## config.mk

```make
export PLATFORM = asap7
export DESIGN_NAME = imem_loader
export DESIGN_NICKNAME = d
export VERILOG_FILES = /design/src/rtl/imem_loader.sv
export SDC_FILE = /design/constraint.sdc
export NUM_CORES = 1
export LEC_CHECK = 0
export ABC_AREA = 1
export BUFFER_PORTS_ARGS = -buffer_cell BUFx2_ASAP7_75t_R
export CORE_ASPECT_RATIO = 1.1
export CORE_MARGIN = 1
export CORE_UTILIZATION = 30
export CORNER = BC
export CTS_CLUSTER_DIAMETER = 20
export CTS_CLUSTER_SIZE = 30
export DETAILED_ROUTE_END_ITERATION = 10
export SYNTH_ARGS = -nofsm -noshare
export SYNTH_HDL_FRONTEND = slang
export SYNTH_SLANG_ARGS = --single-unit
```

## constraint.sdc

```tcl
# times in ps, capacitances in fF
create_clock -name clk -period 340 [get_ports clk]
set_input_delay 34 -clock clk [delete_from_list [all_inputs] [get_ports clk]]
set_output_delay 34 -clock clk [all_outputs]
set_load 2 [all_outputs]
```

## src/rtl/imem_loader.sv

```systemverilog
// Loads a length-prefixed little-endian byte stream into instruction memory,
// holding the CPU in reset until the whole image has been written.
module imem_loader #(
   parameter int DEPTH = 1024,
   parameter int CNT_W = 16
) (
   input  logic        clk,
   input  logic        reset,
   input  logic [7:0]  in_data,
   input  logic        in_valid,
   output logic        in_ready,
   input  logic        restart,
   output logic        mem_we,
   output logic [63:0] mem_addr,
   output logic [31:0] mem_wdata,
   output logic        cpu_reset_hold,
   output logic        done,
   output logic        error
);

   // word_idx must be able to reach DEPTH itself when the image fills memory
   localparam int          WI_W    = $clog2(DEPTH) + 1;
   localparam logic [31:0] DEPTH_U = 32'(DEPTH);

   typedef enum logic [2:0] {HDR0, HDR1, DATA, WRITE, DONE, ERR} state_t;

   state_t            state_q, state_d;
   logic [CNT_W-1:0]  n_q, n_d;
   logic [WI_W-1:0]   word_idx_q, word_idx_d;
   logic [1:0]        byte_idx_q, byte_idx_d;
   logic [31:0]       asm_q, asm_d;
   logic              in_ready_q, in_ready_d;
   logic              mem_we_q, mem_we_d;
   logic [63:0]       mem_addr_q, mem_addr_d;
   logic [31:0]       mem_wdata_q, mem_wdata_d;
   logic              hold_q, hold_d;
   logic              done_q, done_d;
   logic              error_q, error_d;

   logic              xfer;
   logic [15:0]       n_hdr;
   logic [WI_W-1:0]   word_idx_inc;

   assign xfer         = in_valid & in_ready_q;
   assign n_hdr        = {in_data, n_q[7:0]};
   assign word_idx_inc = word_idx_q + WI_W'(1);

   always_comb begin
      state_d     = state_q;
      n_d         = n_q;
      word_idx_d  = word_idx_q;
      byte_idx_d  = byte_idx_q;
      asm_d       = asm_q;
      mem_addr_d  = mem_addr_q;
      mem_wdata_d = mem_wdata_q;
      case (state_q)
         HDR0: if (xfer) begin
            n_d[7:0] = in_data;
            state_d  = HDR1;
         end
         HDR1: if (xfer) begin
            n_d = CNT_W'(n_hdr);
            if (n_hdr == 16'd0)              state_d = DONE;
            else if (32'(n_hdr) > DEPTH_U)   state_d = ERR;
            else                             state_d = DATA;
         end
         DATA: if (xfer) begin
            asm_d[{byte_idx_q, 3'b000} +: 8] = in_data;
            byte_idx_d = byte_idx_q + 2'd1;
            if (byte_idx_q == 2'd3) begin
               // the 4th byte goes straight into the write data, not via asm_q
               mem_wdata_d = {in_data, asm_q[23:0]};
               mem_addr_d  = {62'(word_idx_q), 2'b00};
               state_d     = WRITE;
            end
         end
         WRITE: begin
            word_idx_d = word_idx_inc;
            state_d    = (32'(word_idx_inc) == 32'(n_q)) ? DONE : DATA;
         end
         DONE, ERR: if (restart) begin
            state_d    = HDR0;
            n_d        = '0;
            word_idx_d = '0;
            byte_idx_d = '0;
         end
         default: state_d = HDR0;
      endcase

      // outputs are a pure decode of the next state so they come straight off flops
      in_ready_d = (state_d == HDR0) || (state_d == HDR1) || (state_d == DATA);
      mem_we_d   = (state_d == WRITE);
      done_d     = (state_d == DONE);
      error_d    = (state_d == ERR);
      hold_d     = (state_d != DONE);
   end

   always_ff @(posedge clk or posedge reset) begin
      if (reset) begin
         state_q     <= HDR0;
         n_q         <= '0;
         word_idx_q  <= '0;
         byte_idx_q  <= '0;
         asm_q       <= '0;
         in_ready_q  <= 1'b1;
         mem_we_q    <= 1'b0;
         mem_addr_q  <= '0;
         mem_wdata_q <= '0;
         hold_q      <= 1'b1;
         done_q      <= 1'b0;
         error_q     <= 1'b0;
      end else begin
         state_q     <= state_d;
         n_q         <= n_d;
         word_idx_q  <= word_idx_d;
         byte_idx_q  <= byte_idx_d;
         asm_q       <= asm_d;
         in_ready_q  <= in_ready_d;
         mem_we_q    <= mem_we_d;
         mem_addr_q  <= mem_addr_d;
         mem_wdata_q <= mem_wdata_d;
         hold_q      <= hold_d;
         done_q      <= done_d;
         error_q     <= error_d;
      end
   end

   assign in_ready       = in_ready_q;
   assign mem_we         = mem_we_q;
   assign mem_addr       = mem_addr_q;
   assign mem_wdata      = mem_wdata_q;
   assign cpu_reset_hold = hold_q;
   assign done           = done_q;
   assign error          = error_q;

endmodule

```

## asap7_excerpts/config.mk

```make
# Some lines of asap7/config.mk
# The design's config.mk overrides what is set with ?=.
export DONT_USE_CELLS          = *x1p*_ASAP7* *xp*_ASAP7*
export DONT_USE_CELLS          += SDF* ICG*
export PLACE_DENSITY ?= 0.60
export MIN_ROUTING_LAYER       ?= M2
export MIN_CLK_ROUTING_LAYER   ?= M4
export MAX_ROUTING_LAYER       ?= M7
```

## asap7_excerpts/tech.lef

```lef
# Some lines of asap7/lef/asap7_tech_1x_201209.lef
LAYER M2
  TYPE ROUTING ;
  DIRECTION HORIZONTAL ;
  WIDTH 0.018 ;
  PITCH 0.045 0.036 ;
END M2
LAYER M3
  TYPE ROUTING ;
  DIRECTION VERTICAL ;
  PITCH 0.036 ;
  WIDTH 0.018 ;
END M3
LAYER M4
  TYPE ROUTING ;
  DIRECTION HORIZONTAL ;
  PITCH 0.048 ;
  WIDTH 0.024 ;
END M4
LAYER M5
  TYPE ROUTING ;
  DIRECTION VERTICAL ;
  PITCH 0.048 ;
  WIDTH 0.024 ;
END M5
LAYER M6
  TYPE ROUTING ;
  DIRECTION HORIZONTAL ;
  PITCH 0.064 ;
  WIDTH 0.032 ;
END M6
LAYER M7
  TYPE ROUTING ;
  DIRECTION VERTICAL ;
  PITCH 0.064 ;
  WIDTH 0.032 ;
  TYPE ROUTING ;
  DIRECTION VERTICAL ;
END M7
# Some lines of asap7/lef/asap7sc7p5t_28_R_1x_220121a.lef
SITE asap7sc7p5t
  CLASS CORE ;
  SIZE 0.054 BY 0.270 ;
END asap7sc7p5t
```

## asap7_excerpts/setRC.tcl

```tcl
# Some lines of asap7/setRC.tcl
# Resistance in kohm and capacitance in fF, per um of wire. Final timing uses extracted values instead.
set_layer_rc -layer M2 -resistance 4.62311E-02 -capacitance 1.84542E-01
set_layer_rc -layer M3 -resistance 3.63251E-02 -capacitance 1.53955E-01
set_layer_rc -layer M4 -resistance 2.03083E-02 -capacitance 1.89434E-01
set_layer_rc -layer M5 -resistance 1.93005E-02 -capacitance 1.71593E-01
set_layer_rc -layer M6 -resistance 1.18619E-02 -capacitance 1.76146E-01
set_layer_rc -layer M7 -resistance 1.25311E-02 -capacitance 1.47030E-01
set_wire_rc -signal -resistance 3.23151E-02 -capacitance 1.73323E-01
set_wire_rc -clock -resistance 5.13971E-02 -capacitance 1.44549E-01
```

## asap7_excerpts/cells.lib

```liberty
/* Excerpt of the cell library that the flow read, with its values unchanged. It holds, for a
   selection of cell families, the type with the most instances after synthesis of the first run. It
   also covers part of the worst setup path after synthesis of the first run. Delay tables are given
   for some arcs of that path, cut to the rows and columns near its slews and loads. Units and
   nominal conditions, the same in each file, are given once. Everything else is left out. */
/* asap7/lib/NLDM/asap7sc7p5t_AO_RVT_FF_nldm_211120.lib.gz */
library (asap7sc7p5t_AO_RVT_FF_nldm_211120) {
  delay_model : table_lookup;
  capacitive_load_unit (1,ff);
  leakage_power_unit : "1pW";
  time_unit : "1ps";
  voltage_unit : "1V";
  input_threshold_pct_fall : 50;
  input_threshold_pct_rise : 50;
  nom_temperature : 0;
  nom_voltage : 0.77;
  output_threshold_pct_fall : 50;
  output_threshold_pct_rise : 50;
  slew_lower_threshold_pct_fall : 10;
  slew_lower_threshold_pct_rise : 10;
  slew_upper_threshold_pct_fall : 90;
  slew_upper_threshold_pct_rise : 90;
  operating_conditions (PVT_0P77V_0C) {
    process : 1;
    temperature : 0;
    voltage : 0.77;
  }
  cell (AO21x1_ASAP7_75t_R) {
    area : 0.08748;
    leakage_power () {
      value : 82.0151;
    }
    pin (Y) {
      direction : output;
      function : "(A1 * A2) + (B)";
    }
    pin (A1) {
      direction : input;
      capacitance : 0.620008;
    }
    pin (A2) {
      direction : input;
      capacitance : 0.634173;
    }
    pin (B) {
      direction : input;
      capacitance : 0.634463;
    }
  }
}
/* asap7/lib/NLDM/asap7sc7p5t_INVBUF_RVT_FF_nldm_220122.lib.gz */
library (asap7sc7p5t_INVBUF_RVT_FF_nldm_211120) {
  cell (BUFx2_ASAP7_75t_R) {
    area : 0.0729;
    leakage_power () {
      value : 86.9786;
    }
    pin (Y) {
      direction : output;
      function : "A";
    }
    pin (A) {
      direction : input;
      capacitance : 0.577042;
    }
  }
  cell (INVx1_ASAP7_75t_R) {
    area : 0.04374;
    leakage_power () {
      value : 32.6162;
    }
    pin (Y) {
      direction : output;
      function : "!A";
    }
    pin (A) {
      direction : input;
      capacitance : 0.683716;
    }
  }
}
/* asap7/lib/NLDM/asap7sc7p5t_OA_RVT_FF_nldm_211120.lib.gz */
library (asap7sc7p5t_OA_RVT_FF_nldm_211120) {
  lu_table_template (delay_template_7x7_x1) {
    variable_1 : input_net_transition;
    variable_2 : total_output_net_capacitance;
  }
  cell (OAI21x1_ASAP7_75t_R) {
    area : 0.11664;
    pin (Y) {
      direction : output;
      function : "(!A1 * !A2) + (!B)";
      timing () {
        related_pin : "A2";
        timing_sense : negative_unate;
        timing_type : combinational;
        cell_fall (delay_template_7x7_x1) {
          index_1 ("10, 20");
          index_2 ("2.88, 5.76");
          values ( \
            "11.5487, 17.3292", \
            "13.3661, 19.3591" \
          );
        }
      }
    }
    pin (A1) {
      direction : input;
      capacitance : 1.23921;
    }
    pin (A2) {
      direction : input;
      capacitance : 1.07892;
    }
    pin (B) {
      direction : input;
      capacitance : 1.37889;
    }
  }
}
/* asap7/lib/NLDM/asap7sc7p5t_SIMPLE_RVT_FF_nldm_211120.lib.gz */
library (asap7sc7p5t_SIMPLE_RVT_FF_nldm_250407) {
  lu_table_template (delay_template_7x7) {
    variable_1 : input_net_transition;
    variable_2 : total_output_net_capacitance;
  }
  cell (NAND2x2_ASAP7_75t_R) {
    area : 0.1458;
    pin (Y) {
      direction : output;
      function : "(!A) + (!B)";
      timing () {
        related_pin : "B";
        timing_sense : negative_unate;
        timing_type : combinational;
        cell_rise (delay_template_7x7) {
          index_1 ("10, 20, 40");
          index_2 ("1.44, 2.88");
          values ( \
            "7.92297, 10.0419", \
            "10.1703, 12.9648", \
            "13.4707, 17.103" \
          );
        }
      }
    }
    pin (A) {
      direction : input;
      capacitance : 2.09909;
    }
    pin (B) {
      direction : input;
      capacitance : 2.22176;
    }
  }
  cell (NOR2x2_ASAP7_75t_R) {
    area : 0.1458;
    pin (Y) {
      direction : output;
      function : "(!A * !B)";
      timing () {
        related_pin : "B";
        timing_sense : negative_unate;
        timing_type : combinational;
        cell_fall (delay_template_7x7) {
          index_1 ("10, 20, 40");
          index_2 ("5.76, 11.52, 23.04, 46.08");
          values ( \
            "12.7118, 19.545, 33.0224, 59.8424", \
            "15.7468, 22.679, 36.2024, 63.0602", \
            "20.1329, 28.7236, 42.6161, 69.531" \
          );
        }
      }
    }
    pin (A) {
      direction : input;
      capacitance : 2.10831;
    }
    pin (B) {
      direction : input;
      capacitance : 2.22658;
    }
  }
  cell (XOR2x2_ASAP7_75t_R) {
    area : 0.16038;
    pin (Y) {
      direction : output;
      function : "(A * !B) + (!A * B)";
      timing () {
        related_pin : "A";
        timing_sense : non_unate;
        timing_type : combinational;
        cell_rise (delay_template_7x7) {
          index_1 ("10, 20");
          index_2 ("1.44, 2.88");
          values ( \
            "24.9618, 27.5928", \
            "27.5547, 30.1879" \
          );
        }
      }
    }
    pin (A) {
      direction : input;
      capacitance : 0.995826;
    }
    pin (B) {
      direction : input;
      capacitance : 1.08174;
    }
  }
}
/* asap7/lib/NLDM/asap7sc7p5t_SEQ_RVT_FF_nldm_220123.lib */
library (asap7sc7p5t_SEQ_RVT_FF_nldm_220123) {
  lu_table_template (delay_template_7x7) {
    variable_1 : input_net_transition;
    variable_2 : total_output_net_capacitance;
  }
  cell (DFFASRHQNx1_ASAP7_75t_R) {
    area : 0.37908;
    leakage_power () {
      value : 190.671;
    }
    pin (QN) {
      direction : output;
      function : "IQN";
      timing () {
        related_pin : "CLK";
        timing_sense : non_unate;
        timing_type : rising_edge;
        cell_rise (delay_template_7x7) {
          index_1 ("5, 10");
          index_2 ("1.44, 2.88, 5.76");
          values ( \
            "40.4758, 46.3054, 55.9834", \
            "42.001, 47.8334, 57.5094" \
          );
        }
      }
    }
    pin (CLK) {
      direction : input;
      capacitance : 0.503152;
    }
    pin (D) {
      direction : input;
      capacitance : 0.623429;
    }
    pin (RESETN) {
      direction : input;
      capacitance : 0.802909;
    }
    pin (SETN) {
      direction : input;
      capacitance : 1.16446;
    }
    ff (IQN,IQNN) {
      clear : "!SETN";
      clocked_on : "CLK";
      next_state : "!D";
      preset : "!RESETN";
    }
  }
}
```

== After elaboration in Yosys (flattened, before gate mapping) ==
Cells that the tools add are included.
Word-level totals
  register bits after elaboration: 112
  input port bits: 12
Operators by class
  add/subtract/negate cells: 3
  bitwise logic cells: 2
  magnitude comparators: 1
  shift operators: 2
  muxes and demuxes: 20
  eq/ne operators: 17
  reduce and logical (&&, ||, !) cells: 16
Operators with widths (number)
  bitwise mux 32 bit: 1
  2-to-1 mux 16 bit: 2
  variable shift 8 x 7 -> 32 bit (first input constant): 1
  variable part select 8 x 7 -> 32 bit: 1
  2-to-1 mux 3 bit: 8
  case mux 8 bit (3 select lines): 1
  case mux 11 bit (2 select lines): 1
  equality test 11 x 16 -> 1 bit: 1
  greater-than comparator 16 x 11 -> 1 bit (second input constant): 1
  logical NOT 16 bit: 1
  case mux 8 bit (2 select lines): 1
  case mux 3 bit (5 select lines): 1
  equality test 3 x 2 -> 1 bit (second input constant): 4
  equality test 3 bit (second input constant): 4
  adder 11 x 1 -> 11 bit (second input constant): 1
  2-to-1 mux 11 bit: 1
  AND reduction 3 bit: 3
  2-to-1 mux 8 bit: 1
  inequality test 2 bit (second input constant): 4
  nonzero test 2 bit: 4
  negator 5 -> 7 bit: 1
  equality test 3 x 1 -> 1 bit (second input constant): 2
  logical NOT 3 bit: 2
  2-to-1 mux 2 bit: 2
  other kinds (10): 12

== Depth between registers and ports, before layout ==
Gate-level depths: netlist of the first run.
  depth in word-level cells: 8
  gate-level depth with buffers: 12
  gate-level depth less buffers: 11

== Least setup slack after synthesis of the first run ==
Ideal clock, no wire load.
  kind: register to register
  start: register word_idx_q[1]
  end: register hold_q (netlist: cpu_reset_hold)
  arrival time: 210.5 ps
  clock period less this slack: 225.5 ps
  cell stages (with the launch flop): 11
  buffers on the path: 0
  setup slack: 114.5 ps
  path through: DFFASRHQNx1 > NOR2x2 > NAND3x2 > INVx4 > NAND2x1 > NAND2x1 > XOR2x2 > NOR3x2 > NAND2x2 > OAI21x1 > NAND2x2
On the way
  longest elaborated chain between the ends: 5
Ends and longest elaborated chain
  from (decl): RTL line 29  | logic [WI_W-1:0] word_idx_q, word_idx_d;
  from (signal assigned): RTL line 115  | word_idx_q <= word_idx_d;
  adder 11 x 1 -> 11 bit: RTL line 46  | assign word_idx_inc = word_idx_q + WI_W'(1);
  equality test 11 x 16 -> 1 bit: RTL line 79  | state_d = (32'(word_idx_inc) == 32'(n_q)) ? DONE : DATA;
  2-to-1 mux 3 bit: RTL line 79
  case mux 3 bit (5 select lines): RTL line 56  | case (state_q)
  named net state_d[2]: RTL line 27  | state_t state_q, state_d;
  inequality test 3 bit: RTL line 95  | hold_d = (state_d != DONE);
  named net hold_d: RTL line 36  | logic hold_q, hold_d;
  to (signal assigned): RTL line 122  | hold_q <= hold_d;
  to (decl): RTL line 36
The timed path passes the listed nets, and every way through them passes these cells.
A chain may end at the register's enable or synchronous reset.

== Final worst setup path of the first run ==
  start: register word_idx_q[0]
  end: register hold_q (netlist: cpu_reset_hold)
The elaborated chain is that of the path after synthesis.

== Use of the excerpt's cells after synthesis of the first run ==
Instances and area
  INVx1: number 106, area of all instances 4.636 um2
  DFFASRHQNx1: number 104, area of all instances 39.424 um2
  AO21x1: number 87, area of all instances 7.611 um2
  BUFx2: number 73, area of all instances 5.322 um2
  XOR2x2: number 9, area of all instances 1.443 um2
  OAI21x1: number 8, area of all instances 0.933 um2
  NAND2x2: number 5, area of all instances 0.729 um2
  NOR2x2: number 4, area of all instances 0.583 um2
  other types (21): number 177, area of all instances 17.452 um2
  total: number 573, area of all instances 78.134 um2

== Slew, load and delay along the worst setup path after synthesis of the first run ==
Ideal clock, no wire load.
Start of the path
  kind: register to register
  clock arrival at the launching flip-flop: 0.0 ps
Arc by arc
  DFFASRHQNx1: pins CLK -> QN, edges rise -> rise, input slew 0.0 ps, fanout 3, load 3.99 fF, cell delay 48.5 ps
  NOR2x2: pins B -> Y, edges rise -> fall, input slew 33.8 ps, fanout 10, load 12.97 fF, cell delay 28.6 ps
  NAND3x2: pins A -> Y, edges fall -> rise, input slew 38.5 ps, fanout 5, load 7.53 fF, cell delay 26.6 ps
  INVx4: pins A -> Y, edges rise -> fall, input slew 35.9 ps, fanout 2, load 3.30 fF, cell delay 9.1 ps
  NAND2x1: pins B -> Y, edges fall -> rise, input slew 11.4 ps, fanout 2, load 1.63 fF, cell delay 10.9 ps
  NAND2x1: pins A -> Y, edges rise -> fall, input slew 19.2 ps, fanout 1, load 1.00 fF, cell delay 8.3 ps
  XOR2x2: pins A -> Y, edges fall -> rise, input slew 11.0 ps, fanout 1, load 2.52 fF, cell delay 27.2 ps
  NOR3x2: pins C -> Y, edges rise -> fall, input slew 12.4 ps, fanout 2, load 3.64 fF, cell delay 14.7 ps
  NAND2x2: pins B -> Y, edges fall -> rise, input slew 18.5 ps, fanout 2, load 1.71 fF, cell delay 10.3 ps
  OAI21x1: pins A2 -> Y, edges rise -> fall, input slew 12.0 ps, fanout 3, load 5.06 fF, cell delay 16.3 ps
  NAND2x2: pins B -> Y, edges fall -> rise, input slew 30.2 ps, fanout 1, load 0.62 fF, cell delay 10.0 ps
At the end point
  arrival time: 210.5 ps
  required time: 325.0 ps
  setup slack: 114.5 ps

==> impl_metrics.csv, run 1 <==
group,metric,value,unit
outcome,status,"finished, final reports clean",
critical_path,reg2reg_to,"cpu_reset_hold$_DFF_PP1_",
layout,nets,742,
critical_path,reg2reg_from,"word_idx_q[0]$_DFFE_PP0P_",
critical_path,cp_cell_sequence,"NOR2x2 -> NAND3x2 -> INVx4 -> NAND2x1 -> NAND2x1 -> XOR2x2 -> NOR3x2 -> NAND2x2 -> OAI21x1 -> NAND2x2",
critical_path,r2r_slack,88,ps
floorplanning,die_w,17.4,µm
floorplanning,fp.dieArea,329,µm²
critical_path,cp.arrival,289,ps
yosys,synth_cell_types,29,
drt,vias_per_cell,5.64,
drt,drtAntennaViolNets,0,
clock_tree,htreeDepth,3,
yosys,yosysWarnings,1,
floorplanning,initial_utilization,0.304,
sta,hold_ws,3.60,ps
sta,finalCriticalPeriod,252,ps
layout,areaGrowthSynthToFinish,14.4,%
layout,final_common_cell,"INVx1",
clock_tree,cts_buffer_depth,2,
sta,min_period_over_period,0.741,
drt,first_pass_iters,3,
clock_tree,cts_tree,"built",
global_route,grt_pass1_wl,2280,µm
yosys,avgSynthCellArea,0.136,µm²
hold_path,hold_class,"input pin to flip-flop",
clock_tree,clock_latency,52,ps
critical_path,crit_path_max_incr_delay,60,ps
clock_tree,postCtsSetupRepairBufs,0,
drt,drt_first_iter_violations,100,
yosys,synthArstFlopShare,1.00,
yosys,ys_seq_area_frac,0.505,
place,dp_hpwl,1040,µm
sta,fin_worst_skew,5.29,ps
yosys,syn_inst,573,
clock_tree,clock_tree.root_cell,"BUFx4",
critical_path,crit_path_end_kind,"flip-flop",
sta,fmax,3.97,GHz
global_route,track_usage,0.0543,
floorplanning,std_cell_rows,62,
sta,finalHoldViolations,0,
layout,final_cell_mix,"INVx1, DFFASRHQNx1, TIEHIx1, AO21x1, NOR2x1",
floorplanning,ios,113,
hold_path,hp-start,"in_data[5]",
critical_path,worstSetupStartpointType,"flip-flop",
clock_tree,numCtsBuffers,9,
floorplanning,core_area,257,µm²
place,gp_congestion,0.527,
drt,route.m3.wl,686,µm
hold_path,whs_path_depth,2,
clock_tree,clkTransAtPathRegs,24,ps
drt,drt_wl_total,1440,µm
critical_path,cp_slowest_cell,"DFFASRHQNx1",
layout,fillers,1324,
critical_path,worstPathMaxFanout,10,
drt,avgRoutedWirePerCell,1.67,µm
sta,drv_slew,0,
critical_path,cp.required,377,ps
global_route,grt_pass1_vias,4462,
sta,rsz0062_at_grt,"false",
floorplanning,die_y,18.9,µm
layout,drive_gt1_frac,0.164,
layout,n_antenna_cell,0,
sta,tightest_slew,153,ps
global_route,grt_max_degree,65,
hold_path,whs_endpoint,"mem_wdata[29]$_DFFE_PP0P_",
drt,highest_layer,"M5",
power_and_ir_drop,power.density,11200,mW/mm²
yosys,ys_seq_elements,104,
critical_path,crit_type,"flip-flop to flip-flop",
power_and_ir_drop,p_leak,44.7,nW
drt,wl_m4,123,µm
power_and_ir_drop,peakVddDrop,0.00316,V
drt,wl_m2,567,µm
sta,slew_headroom,0.521,
job,max-cap-violations,0,
drt,drc,0,
global_route,grt_remaining_overflow,0,
critical_path,worst_r2r_path_depth,10,
sta,fin_tns_setup,0,ps
drt,vias,4833,
yosys,ys.flop_type,"DFFASRHQNx1",
clock_tree,numClockSinks,104,
place,numPortBuffers,59,
sta,setup_viol,0,
yosys,synthesis.area,78.1,µm²
power breakdown:
group          switching, W  internal (W)  leakage (nW)  total, W
registers         0.0000357      0.000416          11.9  0.000452
clock network      0.000158     0.0000854          1.11  0.000243
logic              0.000188      0.000121          31.6  0.000310
total              0.000382      0.000623          44.7   0.00100
worst max-delay path, delay by kind of cell, from the launching register on:
kind | cells | cell delay [ps]
buf+inv | 1 | 9
simple gates | 7 | 120
xor+xnor | 1 | 28
compound gates | 1 | 17
flops | 1 | 60
routing by layer:
| layer | global-route usage | vias to the layer above |
|---|---|---|
| M1 | - | 1866 |
| M2 | 0.124 | 2650 |
| M3 | 0.104 | 235 |
| M4 | 0.0205 | 82 |
| M5 | 0.0185 | 0 |
| M6 | 0 | 0 |
| M7 | 0 | - |
cell families after synthesis:
logic type,after synthesis,share of synthesized area
buffers and inverters,181,0.130
AND/OR/NAND/NOR,156,0.194
AO/OA/AOI/OAI,116,0.141
flip-flops,104,0.505
XOR/XNOR,14,0.0295
other,2,0.00112
sequential cells by signal, indices dropped and copies added (netlist names):
| register | cells |
|---|---|
| word_idx_q | 11 |
| asm_q | 24 |
| cpu_reset_hold | 1 |
| mem_wdata | 32 |
| mem_we | 1 |
| byte_idx_q | 2 |
| mem_addr | 11 |
| done | 1 |
| state_q | 3 |
| n_q | 16 |
| error | 1 |
| in_ready | 1 |
metrics by stage:
step | power (W) | area (µm²) | util | std cells | setup slack (ps)
floorplan | 0.000752 | 84.9 | - | 728 | 33.2
global placement | 0.000771 | 87.8 | 0.342 | 841 | 94.6
detailed placement | 0.000773 | 87.8 | 0.342 | 841 | 90.6
CTS | 0.00101 | 89.3 | 0.348 | 855 | 88.1
global route | 0.00104 | 89.4 | 0.348 | 857 | 78.2
finish | 0.00100 | 89.4 | 0.348 | 857 | 88.1
worst max-delay path by stage:
stage                                         start                        to  slack (ps)  depth (start not counted)
after floorplan                               reset  cpu_reset_hold$_DFF_PP1_          33                          1
after global placement    word_idx_q[0]$_DFFE_PP0P_  cpu_reset_hold$_DFF_PP1_          95                         10
after detailed placement  word_idx_q[0]$_DFFE_PP0P_  cpu_reset_hold$_DFF_PP1_          91                         10
after CTS                 word_idx_q[0]$_DFFE_PP0P_  cpu_reset_hold$_DFF_PP1_          88                         10
after global routing      word_idx_q[0]$_DFFE_PP0P_  cpu_reset_hold$_DFF_PP1_          78                         10
final                     word_idx_q[0]$_DFFE_PP0P_  cpu_reset_hold$_DFF_PP1_          88                         10
final cells by class:
type                    instances  area, µm²  area share
flip-flops and latches        104       39.4       0.441
clock buffers                  10       1.09      0.0122
clock inverters                 4      0.365     0.00408
repair buffers                 65       4.86      0.0543
inverters                     107       4.74      0.0530
tie cells                     157       6.87      0.0768
multi-input cells             286       28.4       0.318
well taps                     124       3.62      0.0404
Yosys cell counts (4+ instances only):
master / count / share of area
AND2x2: 11 / 0.012
AND3x1: 34 / 0.038
AO21x1: 87 / 0.097
AO22x1: 5 / 0.0084
AO32x1: 5 / 0.0075
AOI21x1: 7 / 0.010
BUFx2: 73 / 0.068
DFFASRHQNx1: 104 / 0.50
INVx1: 106 / 0.059
NAND2x1: 20 / 0.022
NAND2x2: 5 / 0.0093
NAND3x1: 7 / 0.014
NOR2x1: 68 / 0.076
NOR2x2: 4 / 0.0075
OA21x2: 4 / 0.0052
OAI21x1: 8 / 0.012
XOR2x1: 4 / 0.0090
XOR2x2: 9 / 0.018
repair_timing:
item	CTS	global route
hold buffers	0	2
endpoints found under the hold margin	0	3
gates resized for setup	0	0
Power figures use the tool's default switching activity.
==> run 2: changes to the inputs <==
==> constraint.sdc (replaced) <==
# times in ps, capacitances in fF
create_clock -name clk -period 250 [get_ports clk]
set_input_delay 25 -clock clk [delete_from_list [all_inputs] [get_ports clk]]
set_output_delay 25 -clock clk [all_outputs]
set_load 2 [all_outputs]
==> impl_metrics.csv, run 2 (synthesis results as in run 1) <==
group,metric,value,unit
layout,n_antenna_cell,0,
sta,tightest_slew,106,ps
sta,setup_viol,0,
global_route,grt_max_degree,41,
critical_path,crit_path_end_kind,"flip-flop",
critical_path,worstPathMaxFanout,6,
critical_path,cp.required,287,ps
drt,drt_wl_total,1430,µm
place,numPortBuffers,59,
sta,fin_worst_skew,3.39,ps
clock_tree,clock_latency,50,ps
critical_path,r2r_slack,15,ps
floorplanning,die_y,18.9,µm
sta,rsz0062_at_grt,"false",
critical_path,worst_r2r_path_depth,11,
floorplanning,core_area,257,µm²
layout,fillers,1305,
critical_path,cp_cell_sequence,"NOR2x2 -> NAND2x1 -> NOR2x1 -> NAND2x1 -> NAND2x1 -> XOR2x2 -> NAND2x2 -> NOR2x2 -> NAND2x2 -> OAI21x1 -> NAND2x2",
layout,areaGrowthSynthToFinish,16.5,%
global_route,grt_pass1_wl,2310,µm
layout,area.sequential,39.4,µm²
clock_tree,cts_tree,"built",
floorplanning,ios,113,
drt,highest_layer,"M5",
critical_path,crit_type,"flip-flop to flip-flop",
drt,drt_first_iter_violations,159,
clock_tree,cts_buffer_depth,2,
layout,nets,758,
critical_path,worstSetupStartpointType,"flip-flop",
place,dp_hpwl,1050,µm
layout,largest_reg_flops,32,
sta,fmax,4.25,GHz
power_and_ir_drop,peakVddDrop,0.00381,V
layout,utilization,0.355,
critical_path,cp_slowest_cell,"DFFASRHQNx1",
layout,final_common_cell,"INVx1",
drt,first_pass_iters,4,
drt,wl_m2,562,µm
clock_tree,numCtsBuffers,9,
sta,slew_headroom,0.669,
sta,finalCriticalPeriod,235,ps
drt,vias_per_cell,5.63,
floorplanning,initial_utilization,0.304,
layout,multi_input_area,28.4,µm²
sta,fin_tns_setup,0,ps
drt,drtAntennaViolNets,0,
power_and_ir_drop,p_leak,46.2,nW
power_and_ir_drop,power.density,15000,mW/mm²
critical_path,cp.arrival,272,ps
global_route,grt_pass1_vias,4682,
drt,drc,0,
sta,drv_slew,0,
sta,min_period_over_period,0.942,
clock_tree,numClockSinks,104,
clock_tree,clock_tree.root_cell,"BUFx4",
layout,drive_gt1_frac,0.182,
global_route,track_usage,0.0544,
clock_tree,htreeDepth,3,
clock_tree,clkTransAtPathRegs,24,ps
critical_path,crit_path_max_incr_delay,55,ps
drt,avgRoutedWirePerCell,1.64,µm
floorplanning,die_w,17.4,µm
drt,wl_m4,103,µm
global_route,grt_remaining_overflow,0,
floorplanning,std_cell_rows,62,
drt,vias,4919,
drt,route.m3.wl,711,µm
critical_path,reg2reg_from,"word_idx_q[3]$_DFFE_PP0P_",
critical_path,reg2reg_to,"cpu_reset_hold$_DFF_PP1_",
layout,final_cell_mix,"INVx1, DFFASRHQNx1, TIEHIx1, AO21x1",
floorplanning,fp.dieArea,329,µm²
sta,finalHoldViolations,0,
place,gp_congestion,0.523,
hold_path,hold_class,"input pin to asynchronous set/reset pin",
outcome,status,"finished, final reports clean",
job,max-cap-violations,0,
power_and_ir_drop,total_power,0.00137,W
==> run 2: cell types whose count changed in the layout (fill, tap and decap cells not counted), sizes merged <==
cell and delta:
BUF +16, INV -1, CKINVDC +1
==> run 2: metrics by stage <==
step / instance area [µm²] / instances / hold WS [ps] / setup slack (ps)
after floorplan: 84.9 / 728 / 27.9 / 24.5
after global routing: 91.0 / 873 / 2.51 / 4.57
after CTS: 91.0 / 873 / 1.95 / 14.0
after detailed placement: 88.7 / 850 / 47.8 / 18.7
final: 91.0 / 873 / 1.07 / 14.6
after global placement: 88.7 / 850 / 47.6 / 21.0
==> run 2: final cells by class <==
class                           instances  share of cell area
Clock inverter                          4             0.00625
Multi-Input combinational cell        286               0.313
Inverter                              107              0.0521
Tie cell                              157              0.0754
Timing Repair Buffer                   81              0.0689
Sequential cell                       104               0.433
Tap cell                              124              0.0397
Clock buffer                           10              0.0120
==> run 2: power by group <==
group	internal, W	total (W)	switching [W]	leakage, nW
registers	0.000565	0.000610	0.0000448	11.9
logic	0.000170	0.000430	0.000260	33.2
clock network	0.000116	0.000328	0.000212	1.11
total	0.000851	0.00137	0.000517	46.2
==> run 2: critical path: cells and delay by family (launching register included) <==
| kind | cells | cell delay (ps) |
|---|---|---|
| XOR/XNOR | 1 | 22 |
| AND/OR/NAND/NOR | 9 | 125 |
| AO/OA/AOI/OAI | 1 | 17 |
| flip-flops | 1 | 55 |
==> run 2: metal layers <==
metal  GRT usage  vias up
M3         0.109      236
M5        0.0183        0
M1             -     1898
M7             0        -
M2         0.120     2710
M4        0.0191       75
M6             0        0
==> run 2: timing repair <==
action | CTS | global route
hold buffers | 9 | 0
endpoints found under the hold margin | 48 | 0
resized for setup | 0 | 0
setup buffers | 0 | 0
==> run 2: how the worst max path moves through the flow <==
stage,startpoint,to,slack (ps),cells past startpoint
finish,word_idx_q[3]$_DFFE_PP0P_,cpu_reset_hold$_DFF_PP1_,15,11
global route,word_idx_q[3]$_DFFE_PP0P_,cpu_reset_hold$_DFF_PP1_,5,11
CTS,word_idx_q[3]$_DFFE_PP0P_,cpu_reset_hold$_DFF_PP1_,14,11
global placement,word_idx_q[1]$_DFFE_PP0P_,cpu_reset_hold$_DFF_PP1_,21,10
floorplan,word_idx_q[1]$_DFFE_PP0P_,cpu_reset_hold$_DFF_PP1_,24,10
detailed placement,word_idx_q[1]$_DFFE_PP0P_,cpu_reset_hold$_DFF_PP1_,19,10
==> run 3: changes to the inputs <==
--- a/config.mk
+++ b/config.mk
@@ -9,9 +9,8 @@
 export BUFFER_PORTS_ARGS = -buffer_cell BUFx2_ASAP7_75t_R
 export CORE_ASPECT_RATIO = 1.1
 export CORE_MARGIN = 1
-export CORE_UTILIZATION = 30
+export CORE_UTILIZATION = 32
 export CORNER = BC
-export CTS_CLUSTER_DIAMETER = 20
 export CTS_CLUSTER_SIZE = 30
 export DETAILED_ROUTE_END_ITERATION = 10
 export SYNTH_ARGS = -nofsm -noshare
==> impl_metrics.csv, run 3 (synthesis results as in run 1) <==
group,metric,value,unit
critical_path,crit_path_max_incr_delay,55,ps
floorplanning,ios,113,
layout,areaGrowthSynthToFinish,16.9,%
global_route,grt_max_degree,75,
layout,nets,756,
power_and_ir_drop,switching_share,0.371,
drt,drc,0,
place,dp.cells,844,
drt,drtAntennaViolNets,0,
job,max-cap-violations,0,
clock_tree,htreeDepth,3,
power_and_ir_drop,p_clk_frac,0.261,
clock_tree,cts_tree,"built",
drt,drt_first_iter_violations,149,
power_and_ir_drop,total_power,0.00141,W
drt,vias_per_cell,5.62,
sta,drv_slew,0,
power_and_ir_drop,peakVddDrop,0.00566,V
sta,rsz0062_at_grt,"false",
drt,vias,4888,
critical_path,cp.required,287,ps
clock_tree,cts_buffer_depth,2,
clock_tree,numCtsBuffers,9,
floorplanning,std_cell_rows,60,
sta,tightest_slew,117,ps
layout,n_antenna_cell,0,
floorplanning,core_area,241,µm²
clock_tree,postCtsSetupRepairBufs,0,
sta,fmax,4.24,GHz
critical_path,worstSetupStartpointType,"flip-flop",
critical_path,cp_cell_sequence,"NOR2x2 -> NAND3x2 -> INVx4 -> NAND2x1 -> NAND2x1 -> XOR2x2 -> NOR3x2 -> NAND2x2 -> OAI21x1 -> NAND2x2",
layout,fin_cells,869,
critical_path,cp_slowest_cell,"DFFASRHQNx1",
drt,avgRoutedWirePerCell,1.62,µm
layout,final_cell_mix,"INVx1, DFFASRHQNx1, TIEHIx1, AO21x1, BUFx2",
hold_path,hold_class,"input pin to asynchronous set/reset pin",
power_and_ir_drop,seqPwrFrac,0.433,
layout,drive_gt1_frac,0.182,
sta,slew_headroom,0.634,
sta,fin_tns_setup,0,ps
floorplanning,initial_utilization,0.325,
outcome,status,"finished, final reports clean",
clock_tree,clock_latency,51,ps
floorplanning,die_y,18.4,µm
floorplanning,fp.dieArea,311,µm²
critical_path,cp.arrival,273,ps
sta,finalHoldViolations,0,
critical_path,worstPathMaxFanout,7,
place,placed_cell_area,88.7,µm²
place,numPortBuffers,59,
sta,fin_worst_skew,4.16,ps
power_and_ir_drop,internal-power,0.000886,W
clock_tree,clock_tree.root_cell,"BUFx4",
critical_path,crit_type,"flip-flop to flip-flop",
layout,final_area,91.4,µm²
drt,drt_wl_total,1410,µm
power_and_ir_drop,p_sw,0.000524,W
clock_tree,numClockSinks,104,
global_route,grt_pass1_wl,2280,µm
power_and_ir_drop,power.density,15400,mW/mm²
place,dp_hpwl,1040,µm
global_route,grt_remaining_overflow,0,
sta,finalCriticalPeriod,236,ps
clock_tree,clkTransAtPathRegs,24,ps
sta,setup_viol,0,
layout,final_common_cell,"INVx1",
layout,largest_reg_flops,32,
power_and_ir_drop,p_leak,46.7,nW
global_route,track_usage,0.0569,
drt,first_pass_iters,4,
critical_path,cp_top_family,"simple AND/OR/NAND/NOR gates",
place,gp_congestion,0.537,
floorplanning,die_w,16.9,µm
critical_path,crit_path_end_kind,"flip-flop",
global_route,grt_pass1_vias,4653,
critical_path,critPathBufInv,1,
power_and_ir_drop,power_frac_comb,0.306,
sta,min_period_over_period,0.943,
## run 3: worst min-delay path, delay by kind of cell
family / cells / cell delay, ps
buffers and inverters: 3 / 57
## run 3: area by class of cell
type / instances / area [µm²]
clock buffers: 12 / 1.40
repair buffers: 79 / 6.39
clock inverters: 4 / 0.598
well taps: 120 / 3.50
multi-input cells: 286 / 28.4
fillers: 1262 / 149
inverters: 107 / 4.74
tie cells: 157 / 6.87
flip-flops and latches: 104 / 39.4
## run 3: power groups by stage
stage,clock network [W],logic [W],registers (W)
3_3_place_gp,0,0.000428,0.000626
3_5_place_dp,0,0.000429,0.000627
6_report,0.000367,0.000432,0.000610
2_1_floorplan,0,0.000400,0.000621
5_1_grt,0.000393,0.000458,0.000615
4_1_cts,0.000376,0.000433,0.000611
## run 3: worst paths after layout
kind | start | endpoint | slack, ps | cells past startpoint
max in group asynchronous | reset | mem_wdata[26]$_DFFE_PP0P_ | 156 | 4
worst max register to register | word_idx_q[1]$_DFFE_PP0P_ | cpu_reset_hold$_DFF_PP1_ | 14 | 10
worst min-delay path | reset | mem_wdata[30]$_DFFE_PP0P_ | 1 | 3
worst max-delay path | word_idx_q[1]$_DFFE_PP0P_ | cpu_reset_hold$_DFF_PP1_ | 14 | 10
worst min register to register | asm_q[10]$_DFFE_PP0P_ | mem_wdata[10]$_DFFE_PP0P_ | 46 | 2
min in group clk | in_data[6] | mem_wdata[30]$_DFFE_PP0P_ | 7 | 3
## run 3: metrics by stage
| stage | worst slack (ps) | hold slack [ps] | utilization |
|---|---|---|---|
| after floorplan | 24.5 | 27.9 | - |
| after detailed placement | 18.0 | 47.9 | 0.369 |
| after global routing | 4.41 | 2.90 | 0.380 |
| after CTS | 14.2 | 3.25 | 0.380 |
| final | 14.2 | 1.07 | 0.380 |
| after global placement | 20.9 | 47.6 | 0.369 |
## run 3: what timing repair did
action | in CTS | in global routing
hold endpoints to repair | 52 | 0
hold buffers | 9 | 0
gates resized for setup | 0 | 0
## run 3: layer usage
layer  routed length (µm)  up-vias  global-route usage  part of all wire
M6                      0        0                   0                 0
M7                      0        -                   0                 0
M5                     50        0              0.0163             0.035
M1                      -     1896                   -                 -
M2                    575     2696               0.131              0.41
M4                    100       82              0.0217             0.071
M3                    685      214               0.111              0.49
